This run uses the IHP SG13G2 PDK with a modified .lib file. The gates' delay, capacitance and power values were changed, so the results differ from those of the original IHP SG13G2. The other PDK files (.lef, .gds, wire RC) are unchanged.

`config.mk`:
```
export PLATFORM = ihp-sg13g2
export DESIGN_NAME = booth8_datapath_flat
export DESIGN_NICKNAME = d
export VERILOG_FILES = /design/src/rtl/booth8_datapath_if.sv /design/src/rtl/booth8_datapath.sv /design/src/flat_wrapper.sv
export SDC_FILE = /design/constraint.sdc
export NUM_CORES = 1
export LEC_CHECK = 0
export ABC_AREA = 1
export BUFFER_PORTS_ARGS = -buffer_cell sg13g2_buf_2
export CAP_MARGIN = 20
export CORE_MARGIN = 20
export CORE_UTILIZATION = 60
export CTS_CLUSTER_DIAMETER = 60
export DETAILED_ROUTE_END_ITERATION = 6
export GPL_TIMING_DRIVEN = 1
export LIB_FILES = /design/modified/sg13g2_stdcell_typ_1p20V_25C.lib
export PLACE_DENSITY_LB_ADDON = 0.2
export SETUP_SLACK_MARGIN = 0.3
export SLEW_MARGIN = 20
export SYNTH_ARGS = -nofsm -noshare
export SYNTH_HDL_FRONTEND = slang
export SYNTH_SLANG_ARGS = --single-unit
```
`constraint.sdc`:
```
create_clock -name Clock -period 2.34 [get_ports Clock]
set_input_delay 0.117 -clock Clock [delete_from_list [all_inputs] [get_ports Clock]]
set_output_delay 0.117 -clock Clock [all_outputs]
set_load 0.005 [all_outputs]
```
`src/rtl/booth8_datapath_if.sv`:
```
// booth8_datapath_if
//   Bundles the controller <-> datapath strobes and result bus of the
//   radix-8 Booth multiplier.
//   master : controller side (drives strobes and operands, reads B/Product/Err)
//   slave  : datapath side  (reads strobes and operands, drives B/Product/Err)
//   Signals:
//     Load, Addc, Add, Shift, Count : operation strobes
//     Mcand, Mplier                 : WIDTH-bit signed operands
//     B                             : {digit is zero, all digits consumed}
//     Product                       : 2*WIDTH-bit signed product
//     Err                           : sticky 3M-not-ready error
interface booth8_datapath_if #(
  parameter int WIDTH = 12
);
  logic               Load;
  logic               Addc;
  logic               Add;
  logic               Shift;
  logic               Count;
  logic [WIDTH-1:0]   Mcand;
  logic [WIDTH-1:0]   Mplier;
  logic [1:0]         B;
  logic [2*WIDTH-1:0] Product;
  logic               Err;

  modport master (
    output Load, Addc, Add, Shift, Count, Mcand, Mplier,
    input  B, Product, Err
  );

  modport slave (
    input  Load, Addc, Add, Shift, Count, Mcand, Mplier,
    output B, Product, Err
  );
endinterface

```
`src/rtl/booth8_datapath.sv`:
```
// booth8_datapath
//   Radix-8 Booth multiplier datapath driven by an external controller FSM.
//   Holds multiplicand M, hard multiple 3M (with valid flag), accumulator,
//   multiplier shift register Q/Qm1 and the digit counter.
//   Ports:
//     Clock  : rising-edge clock
//     Resetn : asynchronous active-low reset
//     bus    : booth8_datapath_if.slave (strobes, operands, B, Product, Err)
//   Optional feature macro: BOOTH8_3M_CHECK_EN
//     defined   -> Err flags an Add with |d|==3 while 3M is not valid
//     undefined -> Err tied to 0, no check logic
module booth8_datapath #(
  parameter int WIDTH = 12
) (
  input  logic             Clock,
  input  logic             Resetn,
  booth8_datapath_if.slave bus
);
  localparam int NDIG = WIDTH / 3;
  localparam int CW   = $clog2(NDIG + 1);
  localparam int AW   = WIDTH + 3;
  localparam int HW   = WIDTH + 2;
  localparam logic [CW-1:0] CNT_MAX = CW'(NDIG);

  logic [WIDTH-1:0] m_r;
  logic [HW-1:0]    m3_r;
  logic             v3_r;
  logic [AW-1:0]    acc_r;
  logic [WIDTH-1:0] q_r;
  logic             qm1_r;
  logic [CW-1:0]    cnt_r;

  logic             neg_s;
  logic [2:0]       mag_s;
  logic [AW-1:0]    m_ext_s;
  logic [AW-1:0]    mult_s;
  logic [AW-1:0]    addend_s;
  logic [HW-1:0]    m3_sum_s;

  // Booth digit decode: sign and magnitude of d from {Q[2:0], Qm1}
  always_comb begin
    neg_s = 1'b0;
    mag_s = 3'd0;
    case ({q_r[2:0], qm1_r})
      4'b0000: begin neg_s = 1'b0; mag_s = 3'd0; end
      4'b0001: begin neg_s = 1'b0; mag_s = 3'd1; end
      4'b0010: begin neg_s = 1'b0; mag_s = 3'd1; end
      4'b0011: begin neg_s = 1'b0; mag_s = 3'd2; end
      4'b0100: begin neg_s = 1'b0; mag_s = 3'd2; end
      4'b0101: begin neg_s = 1'b0; mag_s = 3'd3; end
      4'b0110: begin neg_s = 1'b0; mag_s = 3'd3; end
      4'b0111: begin neg_s = 1'b0; mag_s = 3'd4; end
      4'b1000: begin neg_s = 1'b1; mag_s = 3'd4; end
      4'b1001: begin neg_s = 1'b1; mag_s = 3'd3; end
      4'b1010: begin neg_s = 1'b1; mag_s = 3'd3; end
      4'b1011: begin neg_s = 1'b1; mag_s = 3'd2; end
      4'b1100: begin neg_s = 1'b1; mag_s = 3'd2; end
      4'b1101: begin neg_s = 1'b1; mag_s = 3'd1; end
      4'b1110: begin neg_s = 1'b1; mag_s = 3'd1; end
      4'b1111: begin neg_s = 1'b0; mag_s = 3'd0; end
      default: begin neg_s = 1'b0; mag_s = 3'd0; end
    endcase
  end

  // Select |d|*M (shifted M or the 3M register) and apply the sign
  always_comb begin
    m_ext_s  = {{3{m_r[WIDTH-1]}}, m_r};
    m3_sum_s = {{2{m_r[WIDTH-1]}}, m_r} + {m_r[WIDTH-1], m_r, 1'b0};
    case (mag_s)
      3'd1:    mult_s = m_ext_s;
      3'd2:    mult_s = {m_ext_s[AW-2:0], 1'b0};
      3'd3:    mult_s = {m3_r[HW-1], m3_r};
      3'd4:    mult_s = {m_ext_s[AW-3:0], 2'b00};
      default: mult_s = {AW{1'b0}};
    endcase
    if (neg_s) begin
      addend_s = -mult_s;
    end else begin
      addend_s = mult_s;
    end
  end

  // Operand, hard-multiple, accumulator and shift-register state; one op per cycle
  always_ff @(posedge Clock or negedge Resetn) begin
    if (!Resetn) begin
      m_r   <= {WIDTH{1'b0}};
      m3_r  <= {HW{1'b0}};
      v3_r  <= 1'b0;
      acc_r <= {AW{1'b0}};
      q_r   <= {WIDTH{1'b0}};
      qm1_r <= 1'b0;
    end else if (bus.Load) begin
      m_r   <= bus.Mcand;
      v3_r  <= 1'b0;
      acc_r <= {AW{1'b0}};
      q_r   <= bus.Mplier;
      qm1_r <= 1'b0;
    end else if (bus.Addc) begin
      m3_r <= m3_sum_s;
      v3_r <= 1'b1;
    end else if (bus.Add) begin
      // d==0 yields a zero addend, so Acc holds
      acc_r <= acc_r + addend_s;
    end else if (bus.Shift) begin
      // {Acc, Q, Qm1} arithmetic right shift by one radix-8 digit
      acc_r <= {{3{acc_r[AW-1]}}, acc_r[AW-1:3]};
      q_r   <= {acc_r[2:0], q_r[WIDTH-1:3]};
      qm1_r <= q_r[2];
    end
  end

  // Digit counter: cleared by Load, saturates at NDIG
  always_ff @(posedge Clock or negedge Resetn) begin
    if (!Resetn) begin
      cnt_r <= {CW{1'b0}};
    end else if (bus.Load) begin
      cnt_r <= {CW{1'b0}};
    end else if (bus.Count && (cnt_r != CNT_MAX)) begin
      cnt_r <= cnt_r + {{(CW-1){1'b0}}, 1'b1};
    end
  end

`ifdef BOOTH8_3M_CHECK_EN
  logic err_r;

  // Sticky error: an Add needed 3M before Addc made it valid
  always_ff @(posedge Clock or negedge Resetn) begin
    if (!Resetn) begin
      err_r <= 1'b0;
    end else if (bus.Load) begin
      err_r <= 1'b0;
    end else if (!bus.Addc && bus.Add && (mag_s == 3'd3) && !v3_r) begin
      err_r <= 1'b1;
    end
  end

  assign bus.Err = err_r;
`else
  assign bus.Err = 1'b0;
`endif

  assign bus.B       = {(mag_s == 3'd0), (cnt_r == CNT_MAX)};
  assign bus.Product = {acc_r[WIDTH-1:0], q_r};
endmodule

```
`src/flat_wrapper.sv`:
```
// flat-port wrapper written by rule: the top's interface ports become plain ports
module booth8_datapath_flat 
#(
  parameter int WIDTH = 12
)
  (Clock, Resetn, bus_Load, bus_Addc, bus_Add, bus_Shift, bus_Count, bus_Mcand, bus_Mplier, bus_B, bus_Product, bus_Err);
  booth8_datapath_if #(.WIDTH(WIDTH)) bus_i ();
  input  logic Clock;
  input  logic Resetn;
  input wire logic [$bits(bus_i.Load)-1:0] bus_Load;
  input wire logic [$bits(bus_i.Addc)-1:0] bus_Addc;
  input wire logic [$bits(bus_i.Add)-1:0] bus_Add;
  input wire logic [$bits(bus_i.Shift)-1:0] bus_Shift;
  input wire logic [$bits(bus_i.Count)-1:0] bus_Count;
  input wire logic [$bits(bus_i.Mcand)-1:0] bus_Mcand;
  input wire logic [$bits(bus_i.Mplier)-1:0] bus_Mplier;
  output wire logic [$bits(bus_i.B)-1:0] bus_B;
  output wire logic [$bits(bus_i.Product)-1:0] bus_Product;
  output wire logic [$bits(bus_i.Err)-1:0] bus_Err;
  assign bus_i.Load = bus_Load;
  assign bus_i.Addc = bus_Addc;
  assign bus_i.Add = bus_Add;
  assign bus_i.Shift = bus_Shift;
  assign bus_i.Count = bus_Count;
  assign bus_i.Mcand = bus_Mcand;
  assign bus_i.Mplier = bus_Mplier;
  assign bus_B = bus_i.B;
  assign bus_Product = bus_i.Product;
  assign bus_Err = bus_i.Err;
  booth8_datapath #(.WIDTH(WIDTH)) u_core (.Clock(Clock), .Resetn(Resetn), .bus(bus_i));
endmodule
```
`ihp-sg13g2_excerpts/config.mk`:
```
# Excerpt of ihp-sg13g2/config.mk
# A value set with ?= is a default, which the design's own settings replace.
export DONT_USE_CELLS += \
sg13g2_lgcp_1 \
sg13g2_sighold \
sg13g2_slgcp_1 \
sg13g2_dfrbp_2
export IO_PLACER_V ?= Metal2
export IO_PLACER_H ?= Metal3
export MIN_ROUTING_LAYER    ?= Metal2
export MAX_ROUTING_LAYER    ?= Metal5
```
`ihp-sg13g2_excerpts/tech.lef`:
```
# Excerpt of ihp-sg13g2/lef/sg13g2_tech.lef
LAYER Metal1
  TYPE ROUTING ;
  DIRECTION HORIZONTAL ;
  PITCH 0.42 ;
  WIDTH 0.16 ;
END Metal1
LAYER Metal2
  TYPE ROUTING ;
  DIRECTION VERTICAL ;
  PITCH 0.48 ;
  WIDTH 0.20 ;
END Metal2
LAYER Metal3
  TYPE ROUTING ;
  DIRECTION HORIZONTAL ;
  PITCH 0.42 ;
  WIDTH 0.20 ;
END Metal3
LAYER Metal4
  TYPE ROUTING ;
  DIRECTION VERTICAL ;
  PITCH 0.48 ;
  WIDTH 0.20 ;
END Metal4
LAYER Metal5
  TYPE ROUTING ;
  DIRECTION HORIZONTAL ;
  PITCH 0.42 ;
  WIDTH 0.20 ;
END Metal5
# Excerpt of ihp-sg13g2/lef/sg13g2_stdcell.lef
SITE CoreSite
  CLASS CORE ;
  SIZE 0.48 BY 3.78 ;
END CoreSite
```
`ihp-sg13g2_excerpts/setRC.tcl`:
```
# Excerpt of ihp-sg13g2/setRC.tcl
# kohm/um and pF/um, for estimates until the routed wires are extracted.
set_layer_rc -layer Metal2 -resistance 2.53519E-03 -capacitance 1.69121E-04
set_layer_rc -layer Metal3 -resistance 1.54329E-03 -capacitance 1.82832E-04
set_layer_rc -layer Metal4 -resistance 6.31424E-04 -capacitance 1.66454E-04
set_layer_rc -layer Metal5 -resistance 6.84051E-04 -capacitance 8.57431E-05
set_wire_rc -signal -resistance 2.07259E-03 -capacitance 1.73072E-04
set_wire_rc -clock -resistance 2.48603E-03 -capacitance 1.44812E-04
```
`ihp-sg13g2_excerpts/modified/cells.lib`:
```
/* modified .lib: these are not the original PDK's values */
/* Excerpt of the modified library that the flow read. It holds, for a selection of cell families,
   the type with the most total area after synthesis. Some cells of the worst setup path after
   synthesis are included. Delay tables are given for some arcs of that path, cut to the rows and
   columns near its slews and loads. Of an arc's conditions, only those that set its delay on the
   path are kept. The other tables are samples, cut to their first index points. Other cells,
   attributes and tables are omitted. */
/* /design/modified/sg13g2_stdcell_typ_1p20V_25C.lib (modified) */
library (sg13g2_stdcell_typ_1p20V_25C) {
  delay_model : table_lookup;
  capacitive_load_unit (1,pf);
  leakage_power_unit : "1pW";
  time_unit : "1ns";
  voltage_unit : "1V";
  nom_voltage : 1.2;
  power_lut_template (POWER_7x7ds1) {
    variable_1 : input_transition_time;
    variable_2 : total_output_net_capacitance;
  }
  lu_table_template (TIMING_DELAY_7x7ds1) {
    variable_1 : input_net_transition;
    variable_2 : total_output_net_capacitance;
  }
  power_lut_template (passive_POWER_7x1ds1) {
    variable_1 : input_transition_time;
  }
  cell (sg13g2_a21oi_1) {
    area : 9.072;
    cell_leakage_power : 98.4502;
    pin (Y) {
      direction : "output";
      function : "!((A1*A2)+B1)";
    }
    pin (A1) {
      direction : "input";
      capacitance : 0.00229058;
    }
    pin (A2) {
      direction : "input";
      capacitance : 0.00231761;
    }
    pin (B1) {
      direction : "input";
      capacitance : 0.0021875;
    }
  }
  cell (sg13g2_a21oi_2) {
    area : 14.5152;
    pin (Y) {
      direction : "output";
      function : "!((A1*A2)+B1)";
      timing () {
        related_pin : "B1";
        timing_sense : negative_unate;
        timing_type : combinational;
        when : "(A1 * !A2)";
        cell_rise (TIMING_DELAY_7x7ds1) {
          index_1 ("0.0186, 0.0966, 0.174");
          index_2 ("0.001, 0.0468, 0.078");
          values ( \
            "0.0305514, 0.13467, 0.203476", \
            "0.0502013, 0.16145, 0.230433", \
            "0.0616884, 0.187215, 0.256999" \
          );
        }
      }
    }
    pin (A1) {
      direction : "input";
      capacitance : 0.00441791;
    }
    pin (A2) {
      direction : "input";
      capacitance : 0.00462101;
    }
    pin (B1) {
      direction : "input";
      capacitance : 0.00428648;
    }
  }
  cell (sg13g2_and2_1) {
    area : 9.072;
    cell_leakage_power : 110.088;
    pin (X) {
      direction : "output";
      function : "(A*B)";
      timing () {
        related_pin : "A";
        timing_sense : positive_unate;
        timing_type : combinational;
        cell_rise (TIMING_DELAY_7x7ds1) {
          index_1 ("0.0186, 0.0966, 0.174");
          index_2 ("0.001, 0.0234");
          values ( \
            "0.0470712, 0.0959082", \
            "0.0699259, 0.119454", \
            "0.0849238, 0.135038" \
          );
        }
      }
    }
    pin (A) {
      direction : "input";
      capacitance : 0.00266969;
    }
    pin (B) {
      direction : "input";
      capacitance : 0.00266293;
    }
  }
  cell (sg13g2_buf_1) {
    area : 7.2576;
    cell_leakage_power : 52.9522;
    pin (X) {
      direction : "output";
      function : "A";
      timing () {
        related_pin : "A";
        timing_sense : positive_unate;
        timing_type : combinational;
        cell_rise (TIMING_DELAY_7x7ds1) {
          index_1 ("0.0186, 0.0966");
          index_2 ("0.001, 0.0234");
          values ( \
            "0.0452278, 0.104937", \
            "0.0755066, 0.135797" \
          );
        }
      }
    }
    pin (A) {
      direction : "input";
      capacitance : 0.00208232;
    }
  }
  cell (sg13g2_dfrbpq_1) {
    area : 48.9888;
    cell_leakage_power : 393.097;
    pin (Q) {
      direction : "output";
      function : "IQ";
      timing () {
        related_pin : "CLK";
        timing_sense : non_unate;
        timing_type : rising_edge;
        cell_rise (TIMING_DELAY_7x7ds1) {
          index_1 ("0.0186, 0.0966, 0.174");
          index_2 ("0.0234, 0.039");
          values ( \
            "0.21934, 0.262223", \
            "0.257105, 0.300103", \
            "0.282398, 0.325384" \
          );
        }
      }
    }
    pin (CLK) {
      direction : "input";
      capacitance : 0.00293586;
      internal_power () {
        rise_power (passive_POWER_7x1ds1) {
          index_1 ("0.0186, 0.0966");
          values ( \
            "0.0122619, 0.0118332" \
          );
        }
      }
    }
    pin (D) {
      direction : "input";
      capacitance : 0.0015048;
    }
    pin (RESET_B) {
      direction : "input";
      capacitance : 0.00539186;
    }
    ff (IQ,IQN) {
      clear : "RESET_B'";
      clocked_on : "CLK";
      next_state : "D";
    }
  }
  cell (sg13g2_inv_1) {
    area : 5.4432;
    cell_leakage_power : 30.8716;
    pin (Y) {
      direction : "output";
      function : "!(A)";
    }
    pin (A) {
      direction : "input";
      capacitance : 0.00321154;
    }
  }
  cell (sg13g2_inv_4) {
    area : 10.8864;
    pin (Y) {
      direction : "output";
      function : "!(A)";
      timing () {
        related_pin : "A";
        timing_sense : negative_unate;
        timing_type : combinational;
        cell_fall (TIMING_DELAY_7x7ds1) {
          index_1 ("0.0186, 0.0966");
          index_2 ("0.001, 0.0936, 0.156");
          values ( \
            "0.0172405, 0.0764412, 0.11336", \
            "0.0338991, 0.124738, 0.1649" \
          );
        }
      }
    }
    pin (A) {
      direction : "input";
      capacitance : 0.0125676;
    }
  }
  cell (sg13g2_mux2_1) {
    area : 18.144;
    cell_leakage_power : 189.681;
    pin (X) {
      direction : "output";
      function : "(!S*A0)+(S*A1)";
      timing () {
        related_pin : "A0";
        timing_sense : positive_unate;
        timing_type : combinational;
        cell_rise (TIMING_DELAY_7x7ds1) {
          index_1 ("0.0186, 0.0966, 0.174");
          index_2 ("0.001, 0.0234");
          values ( \
            "0.080873, 0.153164", \
            "0.117227, 0.189858", \
            "0.141965, 0.215511" \
          );
        }
      }
    }
    pin (A0) {
      direction : "input";
      capacitance : 0.00247469;
    }
    pin (A1) {
      direction : "input";
      capacitance : 0.0025673;
    }
    pin (S) {
      direction : "input";
      capacitance : 0.00449478;
    }
  }
  cell (sg13g2_nand2_1) {
    area : 7.2576;
    cell_leakage_power : 63.3716;
    pin (Y) {
      direction : "output";
      function : "!(A*B)";
      internal_power () {
        related_pin : "B";
        rise_power (POWER_7x7ds1) {
          index_1 ("0.0186, 0.0966, 0.174");
          index_2 ("0.001, 0.0234");
          values ( \
            "0.00274295, 0.00295042", \
            "0.00252844, 0.002759", \
            "0.00269203, 0.00267228" \
          );
        }
      }
    }
    pin (A) {
      direction : "input";
      capacitance : 0.00245304;
    }
    pin (B) {
      direction : "input";
      capacitance : 0.0025314;
    }
  }
  cell (sg13g2_nand2_2) {
    area : 10.8864;
    pin (Y) {
      direction : "output";
      function : "!(A*B)";
      timing () {
        related_pin : "A";
        timing_sense : negative_unate;
        timing_type : combinational;
        cell_rise (TIMING_DELAY_7x7ds1) {
          index_1 ("0.0186, 0.0966");
          index_2 ("0.001, 0.0468, 0.078");
          values ( \
            "0.015538, 0.0658868, 0.0988502", \
            "0.0296186, 0.0983075, 0.132415" \
          );
        }
      }
    }
    pin (A) {
      direction : "input";
      capacitance : 0.00475288;
    }
    pin (B) {
      direction : "input";
      capacitance : 0.00485616;
    }
  }
  cell (sg13g2_nor2_1) {
    area : 7.2576;
    cell_leakage_power : 77.1189;
    pin (Y) {
      direction : "output";
      function : "!(A+B)";
    }
    pin (A) {
      direction : "input";
      capacitance : 0.00231092;
    }
    pin (B) {
      direction : "input";
      capacitance : 0.00221849;
    }
  }
  cell (sg13g2_nor2_2) {
    area : 10.8864;
    pin (Y) {
      direction : "output";
      function : "!(A+B)";
      timing () {
        related_pin : "A";
        timing_sense : negative_unate;
        timing_type : combinational;
        cell_rise (TIMING_DELAY_7x7ds1) {
          index_1 ("0.0186, 0.0966");
          index_2 ("0.001, 0.0234");
          values ( \
            "0.0476675, 0.128506", \
            "0.075901, 0.165647" \
          );
        }
      }
    }
    pin (A) {
      direction : "input";
      capacitance : 0.00441052;
    }
    pin (B) {
      direction : "input";
      capacitance : 0.00425928;
    }
  }
  cell (sg13g2_o21ai_1) {
    area : 9.072;
    cell_leakage_power : 91.1808;
    pin (Y) {
      direction : "output";
      function : "!((A1+A2)*B1)";
      timing () {
        related_pin : "B1";
        timing_sense : negative_unate;
        timing_type : combinational;
        when : "(!A1 * A2)";
        cell_fall (TIMING_DELAY_7x7ds1) {
          index_1 ("0.0186, 0.0966, 0.174");
          index_2 ("0.001, 0.0234, 0.039");
          values ( \
            "0.0256473, 0.105354, 0.159335", \
            "0.0431077, 0.13852, 0.193314", \
            "0.0523795, 0.166873, 0.225384" \
          );
        }
      }
      internal_power () {
        related_pin : "B1";
        rise_power (POWER_7x7ds1) {
          index_1 ("0.0186, 0.0966, 0.174");
          index_2 ("0.001, 0.0234, 0.039");
          values ( \
            "0.00167436, 0.0021821, 0.00217457", \
            "0.00152273, 0.00194875, 0.00198728", \
            "0.00166932, 0.00180573, 0.00194054" \
          );
        }
      }
    }
    pin (A1) {
      direction : "input";
      capacitance : 0.00293325;
    }
    pin (A2) {
      direction : "input";
      capacitance : 0.00290632;
    }
    pin (B1) {
      direction : "input";
      capacitance : 0.00279238;
    }
  }
  cell (sg13g2_or2_1) {
    area : 9.072;
    cell_leakage_power : 98.8097;
    pin (X) {
      direction : "output";
      function : "(A+B)";
      timing () {
        related_pin : "A";
        timing_sense : positive_unate;
        timing_type : combinational;
        cell_rise (TIMING_DELAY_7x7ds1) {
          index_1 ("0.0186, 0.0966");
          index_2 ("0.001, 0.0234, 0.039");
          values ( \
            "0.060876, 0.132128, 0.179036", \
            "0.101013, 0.17283, 0.219795" \
          );
        }
      }
    }
    pin (A) {
      direction : "input";
      capacitance : 0.00234531;
    }
    pin (B) {
      direction : "input";
      capacitance : 0.00218226;
    }
  }
  cell (sg13g2_tielo) {
    area : 7.2576;
    cell_leakage_power : 45.6999;
    pin (L_LO) {
      direction : "output";
      function : "0";
    }
  }
  cell (sg13g2_xnor2_1) {
    area : 14.5152;
    cell_leakage_power : 120.756;
    pin (Y) {
      direction : "output";
      function : "!(A^B)";
      timing () {
        related_pin : "B";
        timing_sense : positive_unate;
        timing_type : combinational;
        when : "A";
        cell_fall (TIMING_DELAY_7x7ds1) {
          index_1 ("0.0186, 0.0966, 0.174");
          index_2 ("0.001, 0.0234");
          values ( \
            "0.0748175, 0.169718", \
            "0.108116, 0.205526", \
            "0.129738, 0.228351" \
          );
        }
      }
    }
    pin (A) {
      direction : "input";
      capacitance : 0.00640884;
    }
    pin (B) {
      direction : "input";
      capacitance : 0.00580067;
    }
  }
}
```
# results with the modified .lib
[Use of the excerpt's cells after synthesis]
Instances and area
  dfrbpq_1: number 57, total area 2792.4 um^2
  nand2_1: number 133, total area 965.3 um^2
  o21ai_1: number 62, total area 562.5 um^2
  inv_1: number 75, total area 408.2 um^2
  a21oi_1: number 37, total area 335.7 um^2
  nor2_1: number 33, total area 239.5 um^2
  buf_1: number 32, total area 232.2 um^2
  nand2_2: number 20, total area 217.7 um^2
  xnor2_1: number 10, total area 145.2 um^2
  and2_1: number 14, total area 127.0 um^2
  inv_4: number 6, total area 65.3 um^2
  a21oi_2: number 3, total area 43.5 um^2
  mux2_1: number 2, total area 36.3 um^2
  nor2_2: number 3, total area 32.7 um^2
  or2_1: number 2, total area 18.1 um^2
  tielo: number 1, total area 7.3 um^2
  other types (16): number 129, total area 1369.2 um^2
  all cells: number 619, total area 7598.0 um^2

[Slew, load and delay along the worst setup path after synthesis]
OpenSTA, ideal clock, no wires.
Start of the path
  path kind: register to register
  clock arrival at the launching flip-flop: 0.0000 ns
Arc by arc
  dfrbpq_1: timing arc CLK to Q, transitions rise to rise, input slew 0.0000 ns, fanout 4, load capacitance 0.0255 pF, arc delay 0.2161 ns, output arrival 0.2161 ns
  nand2_2: timing arc B to Y, transitions rise to fall, input slew 0.1104 ns, fanout 2, load capacitance 0.0093 pF, arc delay 0.0614 ns, output arrival 0.2775 ns
  nand2_2: timing arc A to Y, transitions fall to rise, input slew 0.0396 ns, fanout 3, load capacitance 0.0098 pF, arc delay 0.0299 ns, output arrival 0.3075 ns
  nand2_2: timing arc A to Y, transitions rise to fall, input slew 0.0275 ns, fanout 2, load capacitance 0.0071 pF, arc delay 0.0333 ns, output arrival 0.3408 ns
  nand2_1: timing arc A to Y, transitions fall to rise, input slew 0.0267 ns, fanout 1, load capacitance 0.0048 pF, arc delay 0.0276 ns, output arrival 0.3684 ns
  nand2_2: timing arc A to Y, transitions rise to fall, input slew 0.0291 ns, fanout 4, load capacitance 0.0117 pF, arc delay 0.0416 ns, output arrival 0.4099 ns
  nand2_2: timing arc A to Y, transitions fall to rise, input slew 0.0367 ns, fanout 3, load capacitance 0.0182 pF, arc delay 0.0393 ns, output arrival 0.4492 ns
  inv_4: timing arc A to Y, transitions rise to fall, input slew 0.0390 ns, fanout 9, load capacitance 0.0260 pF, arc delay 0.0398 ns, output arrival 0.4890 ns
  nand2_2: timing arc A to Y, transitions fall to rise, input slew 0.0309 ns, fanout 1, load capacitance 0.0051 pF, arc delay 0.0225 ns, output arrival 0.5115 ns
  nand2_2: timing arc B to Y, transitions rise to fall, input slew 0.0260 ns, fanout 1, load capacitance 0.0044 pF, arc delay 0.0330 ns, output arrival 0.5445 ns
  nor2_2: timing arc A to Y, transitions fall to rise, input slew 0.0206 ns, fanout 3, load capacitance 0.0070 pF, arc delay 0.0703 ns, output arrival 0.6148 ns
  nand3_1: timing arc A to Y, transitions rise to fall, input slew 0.0614 ns, fanout 3, load capacitance 0.0111 pF, arc delay 0.0927 ns, output arrival 0.7075 ns
  [... 4 more ...]
  o21ai_1: timing arc A2 to Y, transitions fall to rise, input slew 0.0327 ns, fanout 3, load capacitance 0.0106 pF, arc delay 0.1108 ns, output arrival 1.0656 ns
  nand2_2: timing arc A to Y, transitions rise to fall, input slew 0.1203 ns, fanout 2, load capacitance 0.0148 pF, arc delay 0.0692 ns, output arrival 1.1348 ns
  inv_4: timing arc A to Y, transitions fall to rise, input slew 0.0544 ns, fanout 4, load capacitance 0.0095 pF, arc delay 0.0325 ns, output arrival 1.1673 ns
  nand3_1: timing arc A to Y, transitions rise to fall, input slew 0.0253 ns, fanout 3, load capacitance 0.0085 pF, arc delay 0.0699 ns, output arrival 1.2372 ns
  a21oi_2: timing arc B1 to Y, transitions fall to rise, input slew 0.0720 ns, fanout 2, load capacitance 0.0046 pF, arc delay 0.0525 ns, output arrival 1.2897 ns
  nand2b_2: timing arc A_N to Y, transitions rise to rise, input slew 0.0408 ns, fanout 3, load capacitance 0.0075 pF, arc delay 0.0676 ns, output arrival 1.3573 ns
  o21ai_1: timing arc B1 to Y, transitions rise to fall, input slew 0.0287 ns, fanout 1, load capacitance 0.0058 pF, arc delay 0.0453 ns, output arrival 1.4026 ns
  xnor2_1: timing arc B to Y, transitions fall to fall, input slew 0.0497 ns, fanout 2, load capacitance 0.0043 pF, arc delay 0.1021 ns, output arrival 1.5047 ns
  nand2b_2: timing arc A_N to Y, transitions fall to fall, input slew 0.0507 ns, fanout 1, load capacitance 0.0047 pF, arc delay 0.0823 ns, output arrival 1.5870 ns
  nand2_2: timing arc A to Y, transitions fall to rise, input slew 0.0236 ns, fanout 1, load capacitance 0.0048 pF, arc delay 0.0208 ns, output arrival 1.6077 ns
  nand2_2: timing arc A to Y, transitions rise to fall, input slew 0.0224 ns, fanout 1, load capacitance 0.0047 pF, arc delay 0.0281 ns, output arrival 1.6358 ns
  nand2_2: timing arc A to Y, transitions fall to rise, input slew 0.0257 ns, fanout 1, load capacitance 0.0015 pF, arc delay 0.0174 ns, output arrival 1.6532 ns
End of the path
  data arrival time: 1.6532 ns
  required time: 2.2268 ns
  slack: 0.5737 ns

# results with the modified .lib
==> impl_metrics.yaml <==
run_status:
  status: "complete, but fails checks"
  violations: "max-fanout violations"
logic_synthesis:
  ys_seq_area_share_pct: 36.8
  synth_cell_types: 32
  ys_ff_latch: 57
  syn_inst: 619
  syn_area_sq_um: 7600
  syn_nets: 650
  yosysWarnings: 1
  avgSynthCellArea_sq_um: 12.3
layout:
  final_cell_mix: "125 x nand2_1, 81 x inv_1, 62 x o21ai_1"
  multi_input_area_sq_um: 4020
  nets: 754
  syn_to_final_growth_pct: 17.0
  layout.area.seq_sq_um: 2800
  diodes: 0
  nFillCells: 609
  layout_commonest_cell: "nand2_1"
  drive_gt1_share_pct: 18.0
route:
  firstDrtPassIters: 5
  wl_metal3_microns: 6090
  drcViolationCount: 0
  dr_wl_metal4_microns: 753
  drt_iter0_markers: 215
  wl_metal2_microns: 7820
  via_per_inst: 5.93
  wl_per_cell_microns: 20.2
  drt_wl_total_microns: 14700
  ant_nets: 0
  vias: 4316
pwr:
  p_leak_nw: 198
  p_per_area_nw_per_um2: 462
  vdd_drop_max_mv: 12.2
die:
  design.core.area_sq_um: 12300
  start_util_pct: 61.7
  io_pins: 58
  die_w_microns: 153
  rows: 29
  die-area_sq_um: 23300
  die_height_microns: 153
  tap_cells: 0
sta:
  finalHoldViolations: 0
  slew_headroom_pct: 90.6
  finalSetupViolCount: 0
  worstMarginPinSlew_ps: 235
  drv_fanout: 1
  rsz0062_at_grt: "yes"
  fin_hold_ws_ps: 29.4
  period_minus_slack_ps: 1990
  fmaxAchievable_mhz: 503
  fin_crit_sh_pct: 85.0
  drv_slew: 0
  fin_setup_tns_ps: 0
  clock-skew-final_ps: 2.91
worst_setup_path:
  path_buf_inv: 6
  crit_type: "reg -> reg"
  path_delay_family: "simple AND/OR/NAND/NOR gates"
  cp.arrival_ps: 2160
  max_stage_delay_ps: 210
  cp-start-kind: "register"
  timing.critical_path.mode_cell: "nand2_2"
  crit_fanout: 6
  cp.required_ps: 2510
  slowest_stage: "dfrbpq_2"
  end_kind: "register"
cts:
  clkLatencyLatePin_ps: 290
  cts_buffers: 17
  cts_root_buf: "buf_4"
  clockBufferDepth: 2
  h-tree-depth: 4
  path_clk_slew_ps: 30
  cts_tree: "done"
  cts_num_sinks: 57
global_route:
  grt_start_max_net_pins: 17
  gr-usage-all-layers_pct: 8.50
  grt_pass1_wl_microns: 23200
  first_global_vias: 4030
  antenna_found_initial: 0
  grt_overflow: 0
worst_hold_path:
  hold_path_class: "in -> reg"
placement:
  place_congestion: 0.491
  portBuffers: 56
  dp_hpwl_microns: 11100
flow_run:
  maxCapViolCount: 0
report_power, final:
| group | switching (W) | internal (W) |
|---|---|---|
| clock | 0.000293 | 0.000494 |
| combinational | 0.000740 | 0.000756 |
| sequential | 0.000101 | 0.00172 |
| total | 0.00113 | 0.00297 |
final cells by class:
| class | count | share of cell area [%] |
|---|---|---|
| timing repair buffer | 122 | 12.8 |
| inverter | 84 | 5.59 |
| multi-input combinational | 440 | 45.2 |
| sequential | 57 | 31.5 |
| tie | 1 | 0.0816 |
| clock inverter | 7 | 0.429 |
| clock buffer | 17 | 4.41 |
synth_stat cells:
| master | number | area share [%] |
|---|---|---|
| tielo | 1 | 0.096 |
| a21oi_1 | 37 | 4.4 |
| xnor2_1 | 10 | 1.9 |
| nand2_1 | 133 | 13 |
| mux2_1 | 2 | 0.48 |
| nand2_2 | 20 | 2.9 |
| dfrbpq_1 | 57 | 37 |
| or2_1 | 2 | 0.24 |
| nor2_2 | 3 | 0.43 |
| nand3_1 | 49 | 5.9 |
| nand4_1 | 3 | 0.43 |
| a21o_2 | 1 | 0.19 |
| a22oi_1 | 18 | 2.6 |
| nand2b_1 | 17 | 2.0 |
| inv_2 | 3 | 0.29 |
| buf_1 | 32 | 3.1 |
| xor2_1 | 4 | 0.76 |
| a221oi_1 | 1 | 0.19 |
| inv_1 | 75 | 5.4 |
| and3_1 | 2 | 0.33 |
| nand3b_1 | 6 | 1.0 |
| inv_4 | 6 | 0.86 |
| a21oi_2 | 3 | 0.57 |
| nand2b_2 | 3 | 0.57 |
| buf_4 | 1 | 0.19 |
| nor2_1 | 33 | 3.2 |
| buf_2 | 1 | 0.12 |
| a21o_1 | 11 | 1.8 |
| buf_8 | 3 | 0.93 |
| o21ai_1 | 62 | 7.4 |
| and2_1 | 14 | 1.7 |
| nor3_1 | 6 | 0.72 |
worst min-delay path, cell delays in order:
cell,delay [ps]
buf_2,50
nand2_1,30
o21ai_1,30
nand2_1,30
o21ai_1,30
path summary, 6_finish.rpt:
check | to | cells after the start | start | slack [ps]
setup / recovery | u_core.acc_r[10]$_DFFE_PN0P_ | 27 | u_core.q_r[0]$_DFFE_PN0P_ | 350
hold / removal | u_core.q_r[10]$_DFFE_PN0P_ | 5 | bus_Mplier[10] | 30
setup reg to reg | u_core.acc_r[10]$_DFFE_PN0P_ | 27 | u_core.q_r[0]$_DFFE_PN0P_ | 350
hold reg to reg | u_core.cnt_r[2]$_DFFE_PN0P_ | 1 | u_core.cnt_r[2]$_DFFE_PN0P_ | 260
max in group asynchronous | u_core.acc_r[2]$_DFFE_PN0P_ | 5 | Resetn | 1300
min in group asynchronous | u_core.m3_r[12]$_DFFE_PN0P_ | 2 | Resetn | 320
through the flow:
step	utilization [%]	worst slack, ps	instances	total power (W)	instance area (sq um)
5_1_grt	72.2	147	728	0.00435	8890
3_5_place_dp	65.1	248	670	0.00318	8010
3_3_place_gp	65.1	392	670	0.00312	8010
4_1_cts	70.7	304	712	0.00401	8700
2_1_floorplan	-	574	619	0.00290	7600
6_report	72.2	350	728	0.00411	8890
registers in the layout (all words and copies together), names as in the netlist:
name,count
u_core.qm1_r,1
u_core.m_r,12
u_core.acc_r,15
u_core.cnt_r,3
u_core.q_r,12
u_core.m3_r,14
repair_timing:
item,CTS,global route
setup buffers,4,16
hold endpoints to repair,14,0
setup endpoints to repair,3,8
hold buffers,14,0
resized for setup,2,19
pin swaps,3,22
cells by family (layout without fill, tap and decap cells):
| logic type | count (synthesis) | in the layout | share of synthesized area (%) |
|---|---|---|---|
| buffers and inverters | 121 | 230 | 10.8 |
| other | 1 | 1 | 0.0955 |
| multiplexers | 2 | 2 | 0.478 |
| XOR/XNOR | 14 | 14 | 2.67 |
| flip-flops | 57 | 57 | 36.8 |
| AO/OA/AOI/OAI | 133 | 133 | 17.2 |
| AND/OR/NAND/NOR | 291 | 291 | 32.0 |
per-layer routing:
layer	track usage, %	share of wire (%)
Metal5	0	0.12
Metal4	0.176	5.1
Metal3	12.6	42
Metal2	22.4	53
(Power assumes the default switching activity.)
